===== src/rtl/riscv_pkg.sv =====
// Shared RV32 definitions for the fetch stage and the decode/control unit.
package riscv_pkg;

  localparam logic [31:0] NOP_INSTR = 32'h0000_0013;

  localparam logic [6:0] OPC_RTYPE  = 7'b0110011;
  localparam logic [6:0] OPC_ITYPE  = 7'b0010011;
  localparam logic [6:0] OPC_LOAD   = 7'b0000011;
  localparam logic [6:0] OPC_STORE  = 7'b0100011;
  localparam logic [6:0] OPC_BRANCH = 7'b1100011;
  localparam logic [6:0] OPC_JAL    = 7'b1101111;
  localparam logic [6:0] OPC_JALR   = 7'b1100111;

  typedef enum logic [2:0] {IDLE, REQ, WAIT, HOLD, DRAIN} ifetch_state_t;

  typedef struct packed {
    logic [6:0] funct7;
    logic [2:0] funct3;
    logic [6:0] opcode;
  } instr_fields_t;

  function automatic instr_fields_t split_fields(input logic [31:0] instr);
    instr_fields_t f;
    f.funct7 = instr[31:25];
    f.funct3 = instr[14:12];
    f.opcode = instr[6:0];
    return f;
  endfunction

endpackage


===== src/rtl/ifetch_unit_if.sv =====
// Fetch-stage bus: imem req/gnt/rvalid, execute redirect, and the valid/ready link to decode.
interface ifetch_unit_if #(parameter int XLEN = 32);
  logic            imem_req;
  logic [XLEN-1:0] imem_addr;
  logic            imem_gnt;
  logic            imem_rvalid;
  logic [31:0]     imem_rdata;
  logic            redirect_valid;
  logic [XLEN-1:0] redirect_pc;
  logic            id_valid;
  logic            id_ready;
  logic [XLEN-1:0] id_pc;
  logic [31:0]     id_instr;
  logic [6:0]      opcode;
  logic [2:0]      funct3;
  logic [6:0]      funct7;

  modport master (
    output imem_req, imem_addr, id_valid, id_pc, id_instr, opcode, funct3, funct7,
    input  imem_gnt, imem_rvalid, imem_rdata, redirect_valid, redirect_pc, id_ready
  );

  modport slave (
    input  imem_req, imem_addr, id_valid, id_pc, id_instr, opcode, funct3, funct7,
    output imem_gnt, imem_rvalid, imem_rdata, redirect_valid, redirect_pc, id_ready
  );
endinterface


===== src/rtl/ifetch_pc_reg.sv =====
// Program counter: reset load, redirect load (word aligned) and modulo +4 step.
module ifetch_pc_reg #(
  parameter int              XLEN     = 32,
  parameter logic [XLEN-1:0] RESET_PC = '0
) (
  input  logic            clk,
  input  logic            rst,
  input  logic            load,
  input  logic [XLEN-1:0] load_pc,
  input  logic            inc,
  output logic [XLEN-1:0] pc
);

  always_ff @(posedge clk or posedge rst) begin
    if (rst)       pc <= RESET_PC;
    else if (load) pc <= {load_pc[XLEN-1:2], 2'b00};
    else if (inc)  pc <= pc + XLEN'(4);
  end

endmodule


===== src/rtl/ifetch_unit.sv =====
// Instruction fetch: one outstanding imem request, held result to decode, redirect with drain.
module ifetch_unit #(
  parameter int              XLEN      = 32,
  parameter logic [XLEN-1:0] RESET_PC  = '0,
  parameter logic [31:0]     NOP_INSTR = riscv_pkg::NOP_INSTR
) (
  input logic           clk,
  input logic           rst,
  ifetch_unit_if.master bus
);
  import riscv_pkg::*;

  ifetch_state_t   state, state_nxt;
  logic [XLEN-1:0] pc;
  logic [XLEN-1:0] id_pc_q;
  logic [31:0]     id_instr_q;
  logic            redir;
  logic            fetch_done;
  instr_fields_t   fields;

  assign redir      = bus.redirect_valid;
  assign fetch_done = (state == WAIT) && bus.imem_rvalid && !redir;

  ifetch_pc_reg #(.XLEN(XLEN), .RESET_PC(RESET_PC)) u_pc (
    .clk     (clk),
    .rst     (rst),
    .load    (redir),
    .load_pc (bus.redirect_pc),
    .inc     (fetch_done),
    .pc      (pc)
  );

  always_ff @(posedge clk or posedge rst) begin
    if (rst) state <= IDLE;
    else     state <= state_nxt;
  end

  // Redirect only picks the target state; the PC load happens in u_pc.
  // In DRAIN a response arriving with a redirect still retires the orphan,
  // otherwise the unit would wait for a response that never comes.
  always_comb begin
    state_nxt = state;
    unique case (state)
      IDLE:  state_nxt = REQ;
      REQ:   if (bus.imem_gnt) state_nxt = redir ? DRAIN : WAIT;
      WAIT:  if (bus.imem_rvalid) state_nxt = redir ? REQ : HOLD;
             else if (redir)      state_nxt = DRAIN;
      HOLD:  if (redir || bus.id_ready) state_nxt = REQ;
      DRAIN: if (bus.imem_rvalid) state_nxt = REQ;
      default: state_nxt = IDLE;
    endcase
  end

  always_comb begin
    bus.imem_req  = (state == REQ);
    bus.id_valid  = (state == HOLD);
    bus.imem_addr = pc;
    bus.id_pc     = id_pc_q;
    bus.id_instr  = id_instr_q;
    fields        = split_fields(id_instr_q);
    bus.opcode    = fields.opcode;
    bus.funct3    = fields.funct3;
    bus.funct7    = fields.funct7;
  end

  always_ff @(posedge clk or posedge rst) begin
    if (rst) begin
      id_instr_q <= NOP_INSTR;
      id_pc_q    <= RESET_PC;
    end else if (redir) begin
      id_instr_q <= NOP_INSTR;
    end else if (fetch_done) begin
      id_instr_q <= bus.imem_rdata;
      id_pc_q    <= pc;
    end
  end

endmodule

===== src/flat_wrapper.sv =====
// flat-port wrapper written by rule: the top's interface ports become plain ports
module ifetch_unit_flat import riscv_pkg::*;
#(
  parameter int              XLEN      = 32,
  parameter logic [XLEN-1:0] RESET_PC  = '0,
  parameter logic [31:0]     NOP_INSTR = riscv_pkg::NOP_INSTR
)
  (clk, rst, bus_imem_req, bus_imem_addr, bus_id_valid, bus_id_pc, bus_id_instr, bus_opcode, bus_funct3, bus_funct7, bus_imem_gnt, bus_imem_rvalid, bus_imem_rdata, bus_redirect_valid, bus_redirect_pc, bus_id_ready);
  ifetch_unit_if #(.XLEN(XLEN)) bus_i ();
  input logic clk;
  input logic rst;
  output wire logic [$bits(bus_i.imem_req)-1:0] bus_imem_req;
  output wire logic [$bits(bus_i.imem_addr)-1:0] bus_imem_addr;
  output wire logic [$bits(bus_i.id_valid)-1:0] bus_id_valid;
  output wire logic [$bits(bus_i.id_pc)-1:0] bus_id_pc;
  output wire logic [$bits(bus_i.id_instr)-1:0] bus_id_instr;
  output wire logic [$bits(bus_i.opcode)-1:0] bus_opcode;
  output wire logic [$bits(bus_i.funct3)-1:0] bus_funct3;
  output wire logic [$bits(bus_i.funct7)-1:0] bus_funct7;
  input wire logic [$bits(bus_i.imem_gnt)-1:0] bus_imem_gnt;
  input wire logic [$bits(bus_i.imem_rvalid)-1:0] bus_imem_rvalid;
  input wire logic [$bits(bus_i.imem_rdata)-1:0] bus_imem_rdata;
  input wire logic [$bits(bus_i.redirect_valid)-1:0] bus_redirect_valid;
  input wire logic [$bits(bus_i.redirect_pc)-1:0] bus_redirect_pc;
  input wire logic [$bits(bus_i.id_ready)-1:0] bus_id_ready;
  assign bus_imem_req = bus_i.imem_req;
  assign bus_imem_addr = bus_i.imem_addr;
  assign bus_id_valid = bus_i.id_valid;
  assign bus_id_pc = bus_i.id_pc;
  assign bus_id_instr = bus_i.id_instr;
  assign bus_opcode = bus_i.opcode;
  assign bus_funct3 = bus_i.funct3;
  assign bus_funct7 = bus_i.funct7;
  assign bus_i.imem_gnt = bus_imem_gnt;
  assign bus_i.imem_rvalid = bus_imem_rvalid;
  assign bus_i.imem_rdata = bus_imem_rdata;
  assign bus_i.redirect_valid = bus_redirect_valid;
  assign bus_i.redirect_pc = bus_redirect_pc;
  assign bus_i.id_ready = bus_id_ready;
  ifetch_unit #(.XLEN(XLEN), .RESET_PC(RESET_PC), .NOP_INSTR(NOP_INSTR)) u_core (.clk(clk), .rst(rst), .bus(bus_i));
endmodule

===== config.mk =====
export PLATFORM = ihp-sg13g2
export DESIGN_NAME = ifetch_unit_flat
export DESIGN_NICKNAME = d
export VERILOG_FILES = /design/src/rtl/riscv_pkg.sv /design/src/rtl/ifetch_unit_if.sv /design/src/rtl/ifetch_pc_reg.sv /design/src/rtl/ifetch_unit.sv /design/src/flat_wrapper.sv
export SDC_FILE = /design/constraint.sdc
export NUM_CORES = 1
export LEC_CHECK = 0
export ABC_AREA = 0
export BUFFER_PORTS_ARGS = -buffer_cell sg13g2_buf_1
export CAP_MARGIN = 10
export CORE_ASPECT_RATIO = 0.5
export CORE_UTILIZATION = 50
export DETAILED_ROUTE_END_ITERATION = 10
export PLACE_DENSITY = 0.85
export SYNTH_ARGS = -nofsm -noshare
export SYNTH_HDL_FRONTEND = slang
export SYNTH_HIERARCHICAL = 1
export SYNTH_SLANG_ARGS = --single-unit

===== constraint.sdc =====
create_clock -name clk -period 3.3 [get_ports clk]
set_clock_uncertainty 0.05 [all_clocks]
set_input_delay 0.495 -clock clk [delete_from_list [all_inputs] [get_ports clk]]
set_output_delay 0.495 -clock clk [all_outputs]
set_load 0.05 [all_outputs]

===== ihp-sg13g2_excerpts/config.mk =====
# Some lines of ihp-sg13g2/config.mk
# The design's config.mk overrides what is set with ?=.
export DONT_USE_CELLS += \
sg13g2_lgcp_1 \
sg13g2_sighold \
sg13g2_slgcp_1 \
sg13g2_dfrbp_2
export MIN_ROUTING_LAYER    ?= Metal2
export MAX_ROUTING_LAYER    ?= Metal5

===== ihp-sg13g2_excerpts/tech.lef =====
# Some lines of ihp-sg13g2/lef/sg13g2_tech.lef
LAYER Metal2
  TYPE ROUTING ;
  DIRECTION VERTICAL ;
  PITCH 0.48 ;
  WIDTH 0.20 ;
END Metal2
LAYER Metal3
  TYPE ROUTING ;
  DIRECTION HORIZONTAL ;
  PITCH 0.42 ;
  WIDTH 0.20 ;
END Metal3
LAYER Metal4
  TYPE ROUTING ;
  DIRECTION VERTICAL ;
  PITCH 0.48 ;
  WIDTH 0.20 ;
END Metal4
LAYER Metal5
  TYPE ROUTING ;
  DIRECTION HORIZONTAL ;
  PITCH 0.42 ;
  WIDTH 0.20 ;
END Metal5
# Some lines of ihp-sg13g2/lef/sg13g2_stdcell.lef
SITE CoreSite
  CLASS CORE ;
  SIZE 0.48 BY 3.78 ;
END CoreSite

===== ihp-sg13g2_excerpts/setRC.tcl =====
# Some lines of ihp-sg13g2/setRC.tcl
# kohm/um and pF/um, for estimates until the routed wires are extracted.
set_layer_rc -layer Metal2 -resistance 2.53519E-03 -capacitance 1.69121E-04
set_layer_rc -layer Metal3 -resistance 1.54329E-03 -capacitance 1.82832E-04
set_layer_rc -layer Metal4 -resistance 6.31424E-04 -capacitance 1.66454E-04
set_layer_rc -layer Metal5 -resistance 6.84051E-04 -capacitance 8.57431E-05
set_wire_rc -signal -resistance 2.07259E-03 -capacitance 1.73072E-04
set_wire_rc -clock -resistance 2.48603E-03 -capacitance 1.44812E-04

===== ihp-sg13g2_excerpts/cells.lib =====
/* Parts of the Liberty data used for synthesis and timing (excerpt, values as in the source).
   Cells: for some kinds of gate, the type with the most instances after synthesis of run 1. Some
   cells of the worst setup path after synthesis of run 1 are included. Some of that path's arcs
   have their delay table, with only the index points near the path's slews and loads. Where several
   tables fit an arc's edges, the slowest sets its delay; tables that set no delay on this path are
   left out. Everything else is left out. */
/* ihp-sg13g2/lib/sg13g2_stdcell_typ_1p20V_25C.lib */
library (sg13g2_stdcell_typ_1p20V_25C) {
  delay_model : table_lookup;
  capacitive_load_unit (1,pf);
  leakage_power_unit : "1pW";
  time_unit : "1ns";
  voltage_unit : "1V";
  nom_temperature : 25;
  nom_voltage : 1.2;
  operating_conditions (sg13g2_stdcell_typ_1p20V_25C) {
    process : 1;
    temperature : 25;
    voltage : 1.2;
  }
  lu_table_template (TIMING_DELAY_7x7ds1) {
    variable_1 : input_net_transition;
    variable_2 : total_output_net_capacitance;
  }
  cell (sg13g2_buf_1) {
    area : 7.2576;
    cell_leakage_power : 110.317;
    pin (X) {
      direction : "output";
      function : "A";
      max_capacitance : 0.3;
      timing () {
        related_pin : "A";
        timing_sense : positive_unate;
        timing_type : combinational;
        cell_fall (TIMING_DELAY_7x7ds1) {
          index_1 ("0.0186, 0.0966");
          index_2 ("0.0234, 0.039");
          values ( \
            "0.107891, 0.142774", \
            "0.142136, 0.177085" \
          );
        }
      }
    }
    pin (A) {
      direction : "input";
      capacitance : 0.00226339;
    }
  }
  cell (sg13g2_dfrbpq_1) {
    area : 48.9888;
    cell_leakage_power : 510.516;
    pin (Q) {
      direction : "output";
      function : "IQ";
      max_capacitance : 0.3;
    }
    pin (CLK) {
      direction : "input";
      capacitance : 0.00276968;
    }
    pin (D) {
      direction : "input";
      capacitance : 0.00141962;
    }
    pin (RESET_B) {
      direction : "input";
      capacitance : 0.00508666;
    }
    ff (IQ,IQN) {
      clear : "RESET_B'";
      clocked_on : "CLK";
      next_state : "D";
    }
  }
  cell (sg13g2_mux2_1) {
    area : 18.144;
    pin (X) {
      direction : "output";
      function : "(!S*A0)+(S*A1)";
      max_capacitance : 0.3;
      timing () {
        related_pin : "S";
        timing_sense : negative_unate;
        timing_type : combinational;
        when : "(A0 * !A1)";
        cell_fall (TIMING_DELAY_7x7ds1) {
          index_1 ("0.174, 0.3294");
          index_2 ("0.001, 0.0234, 0.039");
          values ( \
            "0.193266, 0.259153, 0.295551", \
            "0.223782, 0.289763, 0.326061" \
          );
        }
      }
    }
    pin (A0) {
      direction : "input";
      capacitance : 0.00278055;
    }
    pin (A1) {
      direction : "input";
      capacitance : 0.00288461;
    }
    pin (S) {
      direction : "input";
      capacitance : 0.00505031;
    }
  }
  cell (sg13g2_nand3b_1) {
    area : 12.7008;
    pin (Y) {
      direction : "output";
      function : "!(!A_N*B*C)";
      max_capacitance : 0.3;
      timing () {
        related_pin : "A_N";
        timing_sense : positive_unate;
        timing_type : combinational;
        cell_fall (TIMING_DELAY_7x7ds1) {
          index_1 ("0.0186, 0.0966, 0.174");
          index_2 ("0.001, 0.0234, 0.039");
          values ( \
            "0.0761481, 0.214057, 0.307378", \
            "0.107709, 0.245637, 0.339225", \
            "0.127132, 0.265134, 0.35891" \
          );
        }
      }
    }
    pin (A_N) {
      direction : "input";
      capacitance : 0.00222256;
    }
    pin (B) {
      direction : "input";
      capacitance : 0.00297309;
    }
    pin (C) {
      direction : "input";
      capacitance : 0.00298984;
    }
  }
  cell (sg13g2_nand4_1) {
    area : 10.8864;
    pin (Y) {
      direction : "output";
      function : "!(A*B*C*D)";
      max_capacitance : 0.3;
      timing () {
        related_pin : "D";
        timing_sense : negative_unate;
        timing_type : combinational;
        cell_fall (TIMING_DELAY_7x7ds1) {
          index_1 ("0.0186, 0.0966, 0.174");
          index_2 ("0.001, 0.0234, 0.039");
          values ( \
            "0.0829563, 0.26089, 0.383439", \
            "0.108794, 0.289985, 0.412895", \
            "0.1265, 0.313436, 0.436884" \
          );
        }
      }
    }
    pin (A) {
      direction : "input";
      capacitance : 0.00287103;
    }
    pin (B) {
      direction : "input";
      capacitance : 0.00301034;
    }
    pin (C) {
      direction : "input";
      capacitance : 0.00302907;
    }
    pin (D) {
      direction : "input";
      capacitance : 0.00299934;
    }
  }
  cell (sg13g2_nor4_2) {
    area : 21.7728;
    pin (Y) {
      direction : "output";
      function : "!(A+B+C+D)";
      max_capacitance : 0.6;
      timing () {
        related_pin : "A";
        timing_sense : negative_unate;
        timing_type : combinational;
        cell_rise (TIMING_DELAY_7x7ds1) {
          index_1 ("0.174, 0.3294, 0.6408");
          index_2 ("0.001, 0.0468");
          values ( \
            "0.153314, 0.431654", \
            "0.175937, 0.465974", \
            "0.202236, 0.523651" \
          );
        }
      }
    }
    pin (A) {
      direction : "input";
      capacitance : 0.00575888;
    }
    pin (B) {
      direction : "input";
      capacitance : 0.00571716;
    }
    pin (C) {
      direction : "input";
      capacitance : 0.00567206;
    }
    pin (D) {
      direction : "input";
      capacitance : 0.00553397;
    }
  }
  cell (sg13g2_o21ai_1) {
    area : 9.072;
    cell_leakage_power : 126.64;
    pin (Y) {
      direction : "output";
      function : "!((A1+A2)*B1)";
      max_capacitance : 0.3;
    }
    pin (A1) {
      direction : "input";
      capacitance : 0.00337155;
    }
    pin (A2) {
      direction : "input";
      capacitance : 0.0033406;
    }
    pin (B1) {
      direction : "input";
      capacitance : 0.00320963;
    }
  }
}

# The excerpt's cells in the synthesized netlist of run 1
# synth_cell_usage
cell,n,total_area_um2
dfrbpq_1,97,4751.9
o21ai_1,58,526.2
buf_1,43,312.1
nand4_1,39,424.6
mux2_1,35,635.0
nand3b_1,2,25.4
nor4_2,1,21.8
types not in the excerpt (25),216,1966.5
all cells,491,8663.5

# Slew, load and delay along the worst setup path after synthesis of run 1
# No wires, ideal clock.
# synth_path_start
path_type,input -> register
port_arrival_ns,0.4950
# synth_arcs
cell,arc,edges,in_slew_ns,fanout,output_load_pF,arc_delay_ns,out_arrival_ns
buf_1,A->X,fall->fall,0.0000,9,0.0286,0.1114,0.6064
nor3_2,A->Y,fall->rise,0.0953,6,0.0414,0.2771,0.8835
buf_8,A->X,rise->rise,0.2902,14,0.0628,0.1712,1.0548
nand4_1,D->Y,rise->fall,0.0547,5,0.0175,0.2273,1.2820
nor4_2,A->Y,fall->rise,0.2521,9,0.0309,0.3502,1.6323
mux2_1,S->X,rise->fall,0.3257,1,0.0022,0.2266,1.8588
nand3b_1,A_N->Y,fall->fall,0.0342,1,0.0014,0.0851,1.9439
# synth_path_end
arrival_time_ns,1.9439
required_time_ns,3.1218
path_slack_ns,1.1778

==> Flow_metrics.wiki, run 1 <==
{| class="wikitable"
! Metric !! Value
|-
| Result of the run || finished, violations left
|-
| Violations in the final reports || max-fanout violations
|-
| Count of final max-slew check failures || 0
|-
| Setup crit end kind || flip-flop
|-
| # clock sinks || 97
|-
| Net count, final || 764
|-
| Drt first-iter violations || about 330
|-
| Antenna diode instance count || 0
|-
| Minimum clock period || 2.19 ns
|-
| Design internal power || 2890 uW
|-
| Setup WS pre-CTS || around 0.97 ns
|-
| Sequential share of power || 50.4%
|-
| Final period utilization || 66.4%
|-
| Max Root-Sink Buffers || 2
|-
| Part of the power in the clock network || 27.7%
|-
| RD Place Congestion || 0.500
|-
| Via count || 4367
|-
| Wl on Metal2 || 11200 um
|-
| Commonest non-fill, non-tap cells in the layout || buf_1, dfrbpq_1, inv_1, o21ai_1, nand4_1
|-
| Synth warnings || 5
|-
| Relative area change from synthesis to final layout || 24.4%
|-
| Count of buffers added by post-CTS timing repair for setup || 0
|-
| Count of port buffers added during placement || 180
|-
| Hold Fails Final Rpt || 0
|-
| Number of global-route vias before repair || 4207
|-
| Clock tree from TritonCTS || built
|-
| Global-route wire length before repair || 29700 um
|-
| Max incr delay on CP || 0.57 ns
|-
| Count of inserted tapcells || 0
|-
| Congestion Overflow GR || 0
|-
| Vias per cell || 6.18
|-
| Post-synth top area share || 54.8%
|-
| Cell taking the most area after synthesis || dfrbpq_1
|-
| Switching power total || 1120 uW
|-
| First-pass iteration count of the detailed router || 5
|-
| Syn_area_per_cell || 17.6 um^2
|-
| Setup repair after global routing missed its margin || false
|-
| Metal3 wire length || a little under 8000 um
|-
| Part of the Yosys area used for sequential elements || 54.8%
|-
| CTS Root Buffer Type || buf_8
|-
| Worst endpoint required time || 3.42 ns
|-
| Yosys cell types || 32
|-
| Worst path bufs/invs || 0
|-
| Element type at the critical path start || flip-flop
|-
| HPWL after detailed placement || 15700 um
|-
| Least-Margin Pin Slew || roughly 0.6 ns
|-
| Setup TNS Final || 0 ns
|-
| Start point of the worst min-delay path || u_core/bus.id_instr[20]
|-
| Remaining max-slew budget at the tightest pin || 76.5%
|-
| Max IR drop VDD || 4400 uV
|-
| Number of hold buffers added after cts || 0
|-
| Leading post-synthesis cells by cell area || dfrbpq_1, mux2_1, o21ai_1
|-
| Cell breakdown of the critical path || nand2b_2, nor3_2, nand4_1, nor4_1, nand4_1, nand3_1
|-
| Initial standard-cell utilization of the core || 51.4%
|-
| Clock H-tree levels || 4
|-
| Top cell family by delay on the critical path || simple AND/OR/NAND/NOR gates
|-
| Final setup slack of the worst path || approximately 1.1 ns
|-
| Fraction of power spent switching nets || between 20% and 30%
|-
| Standby leakage power || ~0.44 uW
|-
| Number of max-fanout violations in the final report || 1
|-
| Critical path data arrival time || around 2.3 ns
|-
| Die Wd || 221 um
|-
| Worst path slowest cell || nor4_1
|-
| Row cnt || 24
|-
| I/O pin count || 185
|-
| Worst min-delay path class || flip-flop to flip-flop
|-
| First element of the critical path || u_core/state[2]
|-
| Filler cells || 836
|-
| Vert. Die Dim || 128 um
|-
| Commonest non-fill, non-tap cell in the layout || buf_1
|-
| Number of antenna violations at the first check in global routing || 0
|-
| Maximum number of pins on one net before global-route repair || 17
|-
| Clock insertion delay at the later pin of the skew report || approximately 0.3 ns
|-
| Mapped Area || 8660 um^2
|-
| Number of instances in the synthesized netlist || approximately 500
|-
| Share of cells above drive strength 1 || 3.11%
|-
| Power density normalized to cell area || 372 nW/um^2
|-
| Wire length per cell after detailed routing || ~28 um
|-
| Power after layout || between 4000 and 5000 uW
|-
| Cell mode on critical path || nand4_1
|-
| Count of instances resized after the clock tree is built || 0
|-
| Highest net fanout along the worst path || 8
|-
| Overall global routing resource usage || 9.15%
|-
| CTS Buf Count || 17
|-
| Floorplan die area || 28300 um^2
|-
| DRC violations left || 0
|-
| Launch instance of the worst register-to-register path || u_core/state[2]
|-
| Category of the critical setup timing path || flip-flop to flip-flop
|-
| Total length of routed Metal4 wires || 773 um
|-
| Sequential cell area || roughly 4800 um^2
|-
| Core area || 16900 um^2
|-
| Multi-input combinational cell area || 3250 um^2
|-
| Most used DFF post-synth || dfrbpq_1
|-
| Maximum capacitance violations || 0
|-
| Portion of total power attributed to combinational logic || between 20% and 30%
|-
| Number of register bits inferred by synthesis || 97
|-
| Upper clock frequency limit || 456 MHz
|-
| Final routed wirelength across all metal layers || slightly below 20000 um
|-
| Endpoints failing setup || 0
|-
| Antenna Violating Nets Remaining || 0
|-
| Clock transition at path regs || 0.03 ns
|}
==> cell families (layout without fill, tap and decap cells) <==
kind of cell,after synthesis,in the layout,synth area share [%]
muxes,35,35,7.33
and+or+nand+nor,179,179,20.0
other,1,2,0.0838
xor gates and xnor gates,12,12,2.01
DFF,97,97,54.8
AOI/OAI and AO/OA,74,74,8.21
buffers and inverters,93,308,7.54
==> worst reg2reg max path, stage delays in order, from the launching register on <==
cell      delay, ns
dfrbpq_1       0.23
nand2b_2       0.19
nor3_2         0.35
nand4_1        0.37
nor4_1         0.57
nand4_1        0.22
nand3_1        0.07
==> power by group through the flow <==
stage / Combinational [uW] / Clock [uW] / Sequential [uW]
2_1_floorplan: 293 / 0 / 2380
3_3_place_gp: 868 / 0 / 2020
5_1_grt: 930 / 1170 / 2040
4_1_cts: 885 / 1130 / 2020
3_5_place_dp: 882 / 0 / 2030
6_report: 879 / 1110 / 2020
==> final timing paths <==
check,to,slack [ns],cells after the start
setup / recovery,u_core/u_pc/pc[31],1.11,6
max in group asynchronous,u_core/u_pc/pc[20],1.96,5
hold reg to reg,u_core/bus.id_instr[20],0.24,2
min in group asynchronous,u_core/bus.id_pc[3],0.45,2
setup reg to reg,u_core/u_pc/pc[31],1.11,6
hold / removal,u_core/bus.id_instr[20],0.24,2
==> state kept, by name, indices dropped and copies added, names as in the netlist <==
| signal | flops |
|---|---|
| u_core/state | 3 |
| u_core/bus.id_instr | 32 |
| u_core/u_pc/pc | 30 |
| u_core/bus.id_pc | 32 |
==> per-layer routing <==
layer / GRT usage (%) / part of all wire, %
Metal5: 0 / 0.11
Metal2: 25.4 / 57
Metal4: 0.113 / 3.9
Metal3: 12.7 / 39
==> per-stage QoR <==
stage	instance area, um^2	cells	hold slack [ns]	utilization [%]
5_1_grt	10800	707	0.257	63.9
2_1_floorplan	8670	492	0.241	-
3_3_place_gp	9940	675	0.235	59.0
3_5_place_dp	9940	675	0.239	59.0
4_1_cts	10800	707	0.247	63.9
6_report	10800	707	0.245	63.9
==> layout make-up <==
| cell class | count | share of cell area, % |
|---|---|---|
| flip-flops and latches | 97 | 44.1 |
| multi-input cells | 300 | 30.2 |
| repair buffers | 233 | 15.7 |
| clock buffers | 17 | 6.96 |
| inverters | 43 | 2.17 |
| clock inverters | 15 | 0.758 |
| tie cells | 2 | 0.135 |
==> Yosys cell counts, drive strengths merged, types with 2 or more instances <==
library cell	n
dfrbpq	97
o21ai	58
buf	50
inv	43
nand4	39
mux2	35
nand3	34
nand2	31
nor3	15
nor2b	14
nor2	12
nor4	10
a22oi	7
or4	7
xor2	7
and2	5
nand2b	5
xnor2	5
a21o	3
a21oi	3
a221oi	3
and4	3
nand3b	2
(Power assumes the default switching activity.)
==> run 2, diff against run 1 <==
==> constraint.sdc (replaced) <==
create_clock -name clk -period 2.14 [get_ports clk]
set_clock_uncertainty 0.05 [all_clocks]
set_input_delay 0.321 -clock clk [delete_from_list [all_inputs] [get_ports clk]]
set_output_delay 0.321 -clock clk [all_outputs]
set_load 0.05 [all_outputs]
==> run 2 against run 1 <==
The run still ends with max-fanout violations unresolved. Non-clock buffer count is 4 higher. Maximum frequency grew 17%. Critical path depth stayed put.
==> Flow_metrics.wiki, run 2 (synthesis gave the netlist of run 1 again) <==
{| class="wikitable"
! Metric !! Value
|-
| Setup crit end kind || flip-flop (unchanged)
|-
| Worst min-delay path class || input pin to flip-flop (was flip-flop to flip-flop)
|-
| Congestion Overflow GR || 0 (unchanged)
|-
| Die Wd || 221 um (unchanged)
|-
| Fin Hold WS || 0.139 ns (was 0.245 ns)
|-
| Count of buffers added by post-CTS timing repair for setup || 0 (unchanged)
|-
| Maximum number of pins on one net before global-route repair || 17 (unchanged)
|-
| First element of the critical path || u_core/state[2] (unchanged)
|-
| Category of the critical setup timing path || flip-flop to flip-flop (unchanged)
|-
| Setup TNS Final || 0 ns (unchanged)
|-
| Share of cells above drive strength 1 || 3.38% (was 3.11%)
|-
| Global-route wire length before repair || 30200 um (was 29700 um)
|-
| Commonest non-fill, non-tap cell in the layout || buf_1 (unchanged)
|-
| Number of hold buffers added after cts || 0 (unchanged)
|-
| Violations in the final reports || max-fanout violations (unchanged)
|-
| Setup WS pre-CTS || 0.267 ns (was 0.968 ns)
|-
| Launch instance of the worst register-to-register path || u_core/state[2] (unchanged)
|-
| Upper clock frequency limit || 533 MHz (was 456 MHz)
|-
| Antenna diode instance count || 0 (unchanged)
|-
| CTS Root Buffer Type || buf_8 (unchanged)
|-
| Vias per cell || 6.13 (was 6.18)
|-
| Clock tree from TritonCTS || built (unchanged)
|-
| DRC violations left || 0 (unchanged)
|-
| Minimum clock period || 1.88 ns (was 2.19 ns)
|-
| Clock H-tree levels || 4 (unchanged)
|-
| Standby leakage power || 0.444 uW (about the same)
|-
| Drt first-iter violations || 350 (was 327)
|-
| Non-Filler Cell Area, Final || 10800 um^2 (about the same)
|-
| Final period utilization || 87.7% (was 66.4%)
|-
| Placed cell areas || 9980 um^2 (was 9940 um^2)
|-
| Wire length per cell after detailed routing || 27.8 um (was 28.1 um)
|-
| Max IR drop VDD || 13000 uV (was 4400 uV)
|-
| Filler cells || 841 (was 836)
|-
| Highest net fanout along the worst path || 8 (unchanged)
|-
| RD Place Congestion || 0.500 (unchanged)
|-
| Power density normalized to cell area || 573 nW/um^2 (was 372 nW/um^2)
|-
| Count of instances resized after the clock tree is built || 0 (unchanged)
|-
| Number of antenna violations at the first check in global routing || 0 (unchanged)
|-
| Floorplan die area || 28300 um^2 (unchanged)
|-
| Worst path slowest cell || nor4_1 (unchanged)
|-
| Relative area change from synthesis to final layout || 24.7% (was 24.4%)
|-
| Remaining max-slew budget at the tightest pin || 81.1% (was 76.5%)
|-
| Cell breakdown of the critical path || nand2b_2, nor3_2, nand4_1, nor4_1, nand4_1, nand3_1 (unchanged)
|-
| Hold Fails Final Rpt || 0 (unchanged)
|-
| Final setup slack of the worst path || 0.264 ns (was 1.11 ns)
|-
| Clock insertion delay at the later pin of the skew report || 0.29 ns (was 0.30 ns)
|-
| Commonest non-fill, non-tap cells in the layout || buf_1, dfrbpq_1, inv_1, o21ai_1, nand4_1 (unchanged)
|-
| Maximum capacitance violations || 0 (unchanged)
|-
| Row cnt || 24 (unchanged)
|-
| Least-Margin Pin Slew || 0.474 ns (was 0.590 ns)
|-
| Count of final max-slew check failures || 0 (unchanged)
|-
| Overall global routing resource usage || 9.22% (was 9.15%)
|-
| Endpoints failing setup || 0 (unchanged)
|-
| Number of global-route vias before repair || 4236 (was 4207)
|-
| Cell mode on critical path || nand4_1 (unchanged)
|-
| Clock transition at path regs || 0.03 ns (about the same)
|-
| Setup repair after global routing missed its margin || false (unchanged)
|-
| Result of the run || finished, violations left (unchanged)
|-
| First-pass iteration count of the detailed router || 4 (was 5)
|-
| Vert. Die Dim || 128 um (unchanged)
|-
| Start point of the worst min-delay path || bus_redirect_pc[6] (was u_core/bus.id_instr[20])
|-
| Final routed wirelength across all metal layers || 19800 um (about the same)
|-
| I/O pin count || 185 (unchanged)
|-
| Max incr delay on CP || 0.49 ns (was 0.57 ns)
|-
| Critical path data arrival time || 1.99 ns (was 2.31 ns)
|-
| Initial standard-cell utilization of the core || 51.4% (unchanged)
|-
| # clock sinks || 97 (unchanged)
|-
| Worst endpoint required time || 2.26 ns (was 3.42 ns)
|-
| Element type at the critical path start || flip-flop (unchanged)
|-
| Max Root-Sink Buffers || 2 (unchanged)
|-
| CTS Buf Count || 17 (unchanged)
|-
| Antenna Violating Nets Remaining || 0 (unchanged)
|-
| Via count || 4357 (was 4367)
|-
| Core area || 16900 um^2 (unchanged)
|-
| Net count, final || 768 (was 764)
|-
| Count of inserted tapcells || 0 (unchanged)
|-
| Count of port buffers added during placement || 180 (unchanged)
|-
| HPWL after detailed placement || 15700 um (about the same)
|-
| Number of max-fanout violations in the final report || 1 (unchanged)
|}
## run 2: cell types whose count changed in the layout (fill, tap and decap cells not counted), sizes merged
cell and delta:
buf +4
## run 2: power breakdown
part           total (uW)  internal, uW  switching, uW
combinational        1360           375            983
clock                1710          1140            572
sequential           3120          2940            177
total                6190          4450           1730
## run 2: final cells by class
class	instances	area [um^2]	area share [%]
sequential	97	4750	44.0
multi-input combinational	300	3250	30.1
timing repair buffer	237	1720	16.0
clock buffer	17	749	6.93
inverter	43	234	2.17
clock inverter	15	81.6	0.756
tie	2	14.5	0.134
## run 2: metal layers
metal	share of wire [%]	vias to the layer above	track usage, %	routed length, um
Metal5	0	-	0	0
Metal3	39	130	12.8	7810
Metal2	57	2010	25.6	11300
Metal4	3.6	0	0	715
Metal1	-	2217	-	-
## run 2: worst paths after layout
path | endpoint | cells past startpoint | slack [ns]
min in group asynchronous | u_core/bus.id_pc[9] | 2 | 0.29
min | u_core/u_pc/pc[6] | 3 | 0.14
max in group asynchronous | u_core/bus.id_pc[15] | 4 | 1.22
max reg2reg | u_core/u_pc/pc[31] | 6 | 0.26
min reg2reg | u_core/bus.id_instr[21] | 2 | 0.24
max | u_core/u_pc/pc[31] | 6 | 0.26
## run 2: stage by stage
stage               std cells  total power [uW]  utilization, %
finish                    711              6190            64.1
global route              711              6400            64.1
CTS                       711              6220            64.1
detailed placement        679              4500            59.2
global placement          679              4460            59.2
floorplan                 492              4120               -
## run 2: critical path: cells and delay by family, from the launching register on
kind	cells	cell delay (ns)
and+or+nand+nor	6	1.47
DFF	1	0.23
